File: config.mk
export PLATFORM = ihp-sg13g2
export DESIGN_NAME = lsu_ctrl
export DESIGN_NICKNAME = d
export VERILOG_FILES = /design/src/rtl/lsu_pkg.sv /design/src/rtl/lsu_align_check.sv /design/src/rtl/lsu_ctrl.sv
export SDC_FILE = /design/constraint.sdc
export NUM_CORES = 1
export LEC_CHECK = 0
export BUFFER_PORTS_ARGS = -buffer_cell sg13g2_buf_2
export CORE_UTILIZATION = 35
export DETAILED_ROUTE_END_ITERATION = 8
export HOLD_SLACK_MARGIN = 0.08
export PLACE_DENSITY_LB_ADDON = 0.15
export SYNTH_ARGS = -nofsm -noshare
export SYNTH_HDL_FRONTEND = slang
export SYNTH_SLANG_ARGS = --single-unit
File: constraint.sdc
create_clock -name clk -period 1.9 [get_ports clk]
set_clock_uncertainty 0.2 [all_clocks]
set_input_delay 0.095 -clock clk [delete_from_list [all_inputs] [get_ports clk]]
set_output_delay 0.095 -clock clk [all_outputs]
set_load 0.005 [all_outputs]
File: src/rtl/lsu_pkg.sv
// Shared definitions for the load/store sequencer: type bit positions,
// FSM states and the access-size decode used by the alignment checker.
package lsu_pkg;

  localparam int LB  = 6;
  localparam int LH  = 5;
  localparam int LW  = 4;
  localparam int LD  = 3;
  localparam int LBU = 2;
  localparam int LHU = 1;
  localparam int LWU = 0;

  localparam int SB = 3;
  localparam int SH = 2;
  localparam int SW = 1;
  localparam int SD = 0;

  typedef enum logic [1:0] {
    IDLE   = 2'd0,
    ACCESS = 2'd1,
    RESP   = 2'd2
  } state_e;

  typedef enum logic [1:0] {
    SZ_B = 2'd0,
    SZ_H = 2'd1,
    SZ_W = 2'd2,
    SZ_D = 2'd3
  } size_e;

  // Only meaningful for a one-hot request; other encodings are caught as illegal.
  function automatic size_e access_size(input logic [6:0] ld, input logic [3:0] st);
    size_e sz;
    if (ld[LH] || ld[LHU] || st[SH]) begin
      sz = SZ_H;
    end else if (ld[LW] || ld[LWU] || st[SW]) begin
      sz = SZ_W;
    end else if (ld[LD] || st[SD]) begin
      sz = SZ_D;
    end else begin
      sz = SZ_B;
    end
    return sz;
  endfunction

endpackage

File: src/rtl/lsu_align_check.sv
// Combinational request classifier: encoding legality, no-op detection and
// natural-alignment check. Illegal requests never report misalignment.
module lsu_align_check
  import lsu_pkg::*;
(
  input  logic [2:0] addr_lo,
  input  logic [6:0] ld_type,
  input  logic [3:0] st_type,
  output logic       misaligned,
  output logic       illegal,
  output logic       noop
);

  logic mis_raw;

  // Classify the request from its type fields and low address bits
  always_comb begin
    noop    = (ld_type == 7'd0) && (st_type == 4'd0);
    illegal = ((ld_type != 7'd0) && (st_type != 4'd0)) ||
              !$onehot0(ld_type) || !$onehot0(st_type);
    case (access_size(ld_type, st_type))
      SZ_H:    mis_raw = (addr_lo[0] != 1'b0);
      SZ_W:    mis_raw = (addr_lo[1:0] != 2'b00);
      SZ_D:    mis_raw = (addr_lo != 3'b000);
      default: mis_raw = 1'b0;
    endcase
    misaligned = mis_raw && !illegal && !noop;
  end

endmodule

File: src/rtl/lsu_ctrl.sv
// Load/store sequencer between EX and the data-memory stage: one request at a
// time, a fixed MEM_LATENCY access window, and a registered response to WB.
module lsu_ctrl
  import lsu_pkg::*;
#(
  parameter int MEM_LATENCY = 1,
  parameter int XLEN        = 64
) (
  input  logic            clk,
  input  logic            rst,
  input  logic            req_valid,
  output logic            req_ready,
  input  logic [XLEN-1:0] req_addr,
  input  logic [6:0]      req_ld_type,
  input  logic [3:0]      req_st_type,
  input  logic [XLEN-1:0] req_wdata,
  input  logic [4:0]      req_rd,
  output logic [XLEN-1:0] mem_raddr,
  output logic [6:0]      mem_ld_type,
  input  logic [XLEN-1:0] mem_rdata,
  output logic [XLEN-1:0] mem_waddr,
  output logic [XLEN-1:0] mem_wdata,
  output logic [3:0]      mem_st_type,
  output logic            resp_valid,
  input  logic            resp_ready,
  output logic [XLEN-1:0] resp_rdata,
  output logic [4:0]      resp_rd,
  output logic [XLEN-1:0] resp_addr,
  output logic            resp_misaligned,
  output logic            resp_illegal
);

  localparam int CW = $clog2(MEM_LATENCY + 1);

  state_e            state_q, state_d;
  logic [CW-1:0]     cnt_q, cnt_d;
  logic              req_ready_q, req_ready_d;
  logic [XLEN-1:0]   mem_addr_q, mem_addr_d;
  logic [XLEN-1:0]   mem_wdata_q, mem_wdata_d;
  logic [6:0]        mem_ld_type_q, mem_ld_type_d;
  logic [3:0]        mem_st_type_q, mem_st_type_d;
  logic              resp_valid_q, resp_valid_d;
  logic [XLEN-1:0]   resp_rdata_q, resp_rdata_d;
  logic [4:0]        resp_rd_q, resp_rd_d;
  logic [XLEN-1:0]   resp_addr_q, resp_addr_d;
  logic              resp_mis_q, resp_mis_d;
  logic              resp_ill_q, resp_ill_d;
  logic              chk_mis, chk_ill, chk_noop;

  lsu_align_check u_align (
    .addr_lo    (req_addr[2:0]),
    .ld_type    (req_ld_type),
    .st_type    (req_st_type),
    .misaligned (chk_mis),
    .illegal    (chk_ill),
    .noop       (chk_noop)
  );

  // Next-state and next-output logic; the mem_* registers double as the request latch
  always_comb begin
    state_d       = state_q;
    cnt_d         = cnt_q;
    req_ready_d   = req_ready_q;
    mem_addr_d    = mem_addr_q;
    mem_wdata_d   = mem_wdata_q;
    mem_ld_type_d = mem_ld_type_q;
    mem_st_type_d = mem_st_type_q;
    resp_valid_d  = resp_valid_q;
    resp_rdata_d  = resp_rdata_q;
    resp_rd_d     = resp_rd_q;
    resp_addr_d   = resp_addr_q;
    resp_mis_d    = resp_mis_q;
    resp_ill_d    = resp_ill_q;
    case (state_q)
      IDLE: begin
        if (req_valid && req_ready_q) begin
          req_ready_d  = 1'b0;
          resp_rd_d    = req_rd;
          resp_addr_d  = req_addr;
          resp_mis_d   = chk_mis;
          resp_ill_d   = chk_ill;
          resp_rdata_d = '0;
          if (chk_ill || chk_mis || chk_noop) begin
            state_d      = RESP;
            resp_valid_d = 1'b1;
          end else begin
            state_d       = ACCESS;
            cnt_d         = CW'(MEM_LATENCY - 1);
            mem_addr_d    = req_addr;
            mem_wdata_d   = req_wdata;
            mem_ld_type_d = req_ld_type;
            mem_st_type_d = req_st_type;
          end
        end else begin
          req_ready_d = 1'b1;
        end
      end
      ACCESS: begin
        mem_st_type_d = 4'd0;
        if (cnt_q == '0) begin
          state_d       = RESP;
          resp_valid_d  = 1'b1;
          resp_rdata_d  = (mem_ld_type_q != 7'd0) ? mem_rdata : '0;
          mem_addr_d    = '0;
          mem_wdata_d   = '0;
          mem_ld_type_d = 7'd0;
        end else begin
          cnt_d = cnt_q - CW'(1);
        end
      end
      RESP: begin
        if (resp_ready) begin
          state_d      = IDLE;
          resp_valid_d = 1'b0;
          req_ready_d  = 1'b1;
        end else begin
          state_d = RESP;
        end
      end
      default: begin
        state_d       = IDLE;
        req_ready_d   = 1'b0;
        resp_valid_d  = 1'b0;
        mem_addr_d    = '0;
        mem_wdata_d   = '0;
        mem_ld_type_d = 7'd0;
        mem_st_type_d = 4'd0;
      end
    endcase
  end

  // State and output registers with synchronous reset
  always_ff @(posedge clk) begin
    if (rst) begin
      state_q       <= IDLE;
      cnt_q         <= '0;
      req_ready_q   <= 1'b0;
      mem_addr_q    <= '0;
      mem_wdata_q   <= '0;
      mem_ld_type_q <= 7'd0;
      mem_st_type_q <= 4'd0;
      resp_valid_q  <= 1'b0;
      resp_rdata_q  <= '0;
      resp_rd_q     <= 5'd0;
      resp_addr_q   <= '0;
      resp_mis_q    <= 1'b0;
      resp_ill_q    <= 1'b0;
    end else begin
      state_q       <= state_d;
      cnt_q         <= cnt_d;
      req_ready_q   <= req_ready_d;
      mem_addr_q    <= mem_addr_d;
      mem_wdata_q   <= mem_wdata_d;
      mem_ld_type_q <= mem_ld_type_d;
      mem_st_type_q <= mem_st_type_d;
      resp_valid_q  <= resp_valid_d;
      resp_rdata_q  <= resp_rdata_d;
      resp_rd_q     <= resp_rd_d;
      resp_addr_q   <= resp_addr_d;
      resp_mis_q    <= resp_mis_d;
      resp_ill_q    <= resp_ill_d;
    end
  end

  assign req_ready       = req_ready_q;
  assign mem_raddr       = mem_addr_q;
  assign mem_waddr       = mem_addr_q;
  assign mem_wdata       = mem_wdata_q;
  assign mem_ld_type     = mem_ld_type_q;
  assign mem_st_type     = mem_st_type_q;
  assign resp_valid      = resp_valid_q;
  assign resp_rdata      = resp_rdata_q;
  assign resp_rd         = resp_rd_q;
  assign resp_addr       = resp_addr_q;
  assign resp_misaligned = resp_mis_q;
  assign resp_illegal    = resp_ill_q;

endmodule

==> impl_metrics.tcl <==
set metrics [dict create \
    timing_max_transition_violations_final 0 \
    tapcell.inserted 0 \
    finalCoreUtilization 0.539 \
    postSynthAreaPerCell_sq_um 15.4 \
    hold_depth 2 \
    synth_largest_area_cell "dfrbpq_1" \
    area_taken_by_multi_input_logic_gates_sq_um 7190 \
    worstSkewPairLatency_ns 0.30 \
    worstPathArrival_ns 1.84 \
    ir_drop_v 0.00731 \
    design.die.area_sq_um 88500 \
    final-seq-area_sq_um 13600 \
    setup_violations 0 \
    clock_net_sink_count 278 \
    criticalPathCategory "in2reg" \
    buffer_ports.inserted 551 \
    die_w_um 297 \
    cp-end-kind "flip-flop" \
    grt_antenna_before_repair 0 \
    number_of_distinct_library_cell_variants_in_the_gate_level_netlist_after_synthesis 25 \
    globalplace.congestion 0.611 \
    grt-ovfl-total 0 \
    outcome "complete, no violations" \
    synth_top_cell_area_share 0.565 \
    max_clock_freq_ghz 0.539 \
    cts.reportedPaths.clkPinSlew_ns 0.03 \
    fin_crit_ns 1.86 \
    synth.top_cells.by_area "dfrbpq_1 56%, o21ai_1 11%, inv_1 6.4%, nor3_1 5.5%, buf_1 4.8%" \
    mapped_area_sq_um 24100 \
    leakagePower_nw 2230 \
    tcrit_tclk_final 0.977 \
    detail-route-antenna-nets 0 \
    total_power_mw 14.2 \
    timing.max_slew.rel_slack 0.877 \
    grt_pass1_vias 14500 \
    yosysSeqAreaShare 0.565 \
    crit_required_ns 1.88 \
    detailed_place_hpwl_um 56100 \
    cts_buffer_depth 3 \
    clock-root-buffer "buf_8" \
    share_of_post_route_cells_with_drive_strength_above_1 0.241 \
    core-area_sq_um 68400 \
    maxCapViolCount 0 \
    finalInstanceArea_sq_um 36800 \
    setup.worst_path.start_class "primary input" \
    start_util 0.353 \
    synth-seq-cells 278 \
    antenna_diode_count 0 \
    grt.total_usage 0.102 \
    pin_count_of_the_biggest_net_entering_global_routing 9 \
    detailed_place.area_sq_um 31000 \
    postLayoutSetupSlackWorst_ns 0.0432 \
    power-per-cell-area_nw_per_um2 385 \
    dp_worst_setup_slack_ns 0.0466 \
    via_per_instance_ratio 5.06 \
    vias 13600 \
    routed_wl_um 71400 \
    cts_tree "done" \
    boundaryPins 552 \
    first_pass_grt_wire_length_um 106000 \
    hp-class "reg2reg" \
    drv_fanout 0 \
    count_of_fill_cells_added_during_filler_insertion 3866 \
    report.final.hold_viol_count 0 \
    chipHeight_um 297 \
    cts-buffers-inserted 44 \
    tightest_slew_ns 0.307 \
    ys_warn_count 1 \
    synth_cells 1563 \
    cts_max_level 3 \
    timing.critical_path.fanout_max 8 \
    finish.net_count 2901 \
    layout-area-overhead-vs-synth_pct 52.7 \
    first_iter_violations 760 \
    wire_per_inst_um 26.5 \
    worst-r2r-setup-slack_ns 0.09 \
    num_rows 69 \
    firstDrtPassIters 5 \
    cell_depth_of_the_worst_flop_to_flop_path 10 \
    drc 0 \
]
==> metal layers <==
metal	track usage	wire length, um	vias up
Metal5	0	0	-
Metal4	0.00284	1460	0
Metal3	0.170	32900	217
Metal2	0.244	37000	6205
Metal1	-	-	7193
==> where the power goes <==
part	internal (mW)	total (mW)	switching [mW]
Sequential	8.02	8.05	0.0261
Clock	3.40	5.20	1.80
Combinational	0.480	0.920	0.440
Total	11.9	14.2	2.27
==> layout make-up <==
class / instances / area share
flip-flops and latches: 278 / 0.370
repair buffers: 994 / 0.283
multi-input cells: 811 / 0.195
clock buffers: 49 / 0.0551
tie cells: 278 / 0.0548
inverters: 282 / 0.0417
clock inverters: 1 / 0.000197
==> through the flow <==
step	instances	hold WS (ns)	TNS [ns]
after floorplan	1840	0.0000626	0
after global routing	2693	0.0971	-0.0105
after detailed placement	2417	0.0726	0
after CTS	2692	0.0982	0
after global placement	2417	0.0656	0
final	2693	0.0939	0
==> layout by cell type, fill, tap and decap left out, drive strengths merged <==
cell and count:
or2 1, dfrbpq 278, nor3 146, nor4 3
nor2 75, nor2b 2, a21oi 73, buf 819
o21ai 284, and4 3, tiehi 278, nand4 3
nand2 146, a22oi 66, a221oi 3, dlygate4sd3 223
and3 1, a21o 2, mux2 1, nand3 1
inv 283, dlygate4sd2 1, nand2b 1
==> worst max-delay path: stages <==
cell and delay (ns):
buf_2 0.08, nor4_2 0.17, buf_2 0.13, a21oi_1 0.04, a221oi_1 0.20, buf_2 0.14
nand4_1 0.15, buf_2 0.14, buf_4 0.10, buf_2 0.10, o21ai_1 0.10, dlygate4sd3_1 0.40
==> synth_stat cells <==
cell type,n
mux2_1,1
a221oi_1,3
nand2b_1,1
buf_4,2
nand4_1,3
a21oi_1,73
buf_8,23
buf_2,7
nand3_1,1
o21ai_1,284
nand2_1,146
nor2b_1,2
inv_1,282
dfrbpq_1,278
nor3_1,146
a21o_1,2
nor4_2,2
buf_1,159
nor4_1,1
nor2_1,75
a22oi_1,66
tiehi,1
and4_1,3
and3_1,1
or2_1,1
==> state kept, by name, summed over array words and instances (netlist names), 2 cells and up <==
| name | flops |
|---|---|
| mem_st_type | 4 |
| state_q | 2 |
| mem_wdata | 64 |
| mem_ld_type | 7 |
| resp_rdata | 64 |
| mem_raddr | 64 |
| resp_rd | 5 |
| resp_addr | 64 |
==> worst paths after layout <==
kind                         to            from
setup reg to reg   mem_wdata[8]       req_ready
setup / recovery   mem_wdata[8]  req_ld_type[2]
hold / removal    resp_addr[17]   resp_addr[17]
hold reg to reg   resp_addr[17]   resp_addr[17]
==> timing repair <==
action,4_1_cts,5_1_grt
setup endpoints to repair,0,19
hold buffers,225,0
gates resized for setup,0,18
setup buffers,0,2
hold endpoints to repair,277,0
==> kinds of logic after synthesis <==
logic type             count (synthesis)  share of synthesized area
AO/OA/AOI/OAI                        428                      0.167
other                                  1                   0.000301
AND/OR/NAND/NOR                      382                      0.129
buffers and inverters                473                      0.138
flip-flops                           278                      0.565
multiplexers                           1                   0.000753
Note: power is estimated with default switching activity, not from simulation.
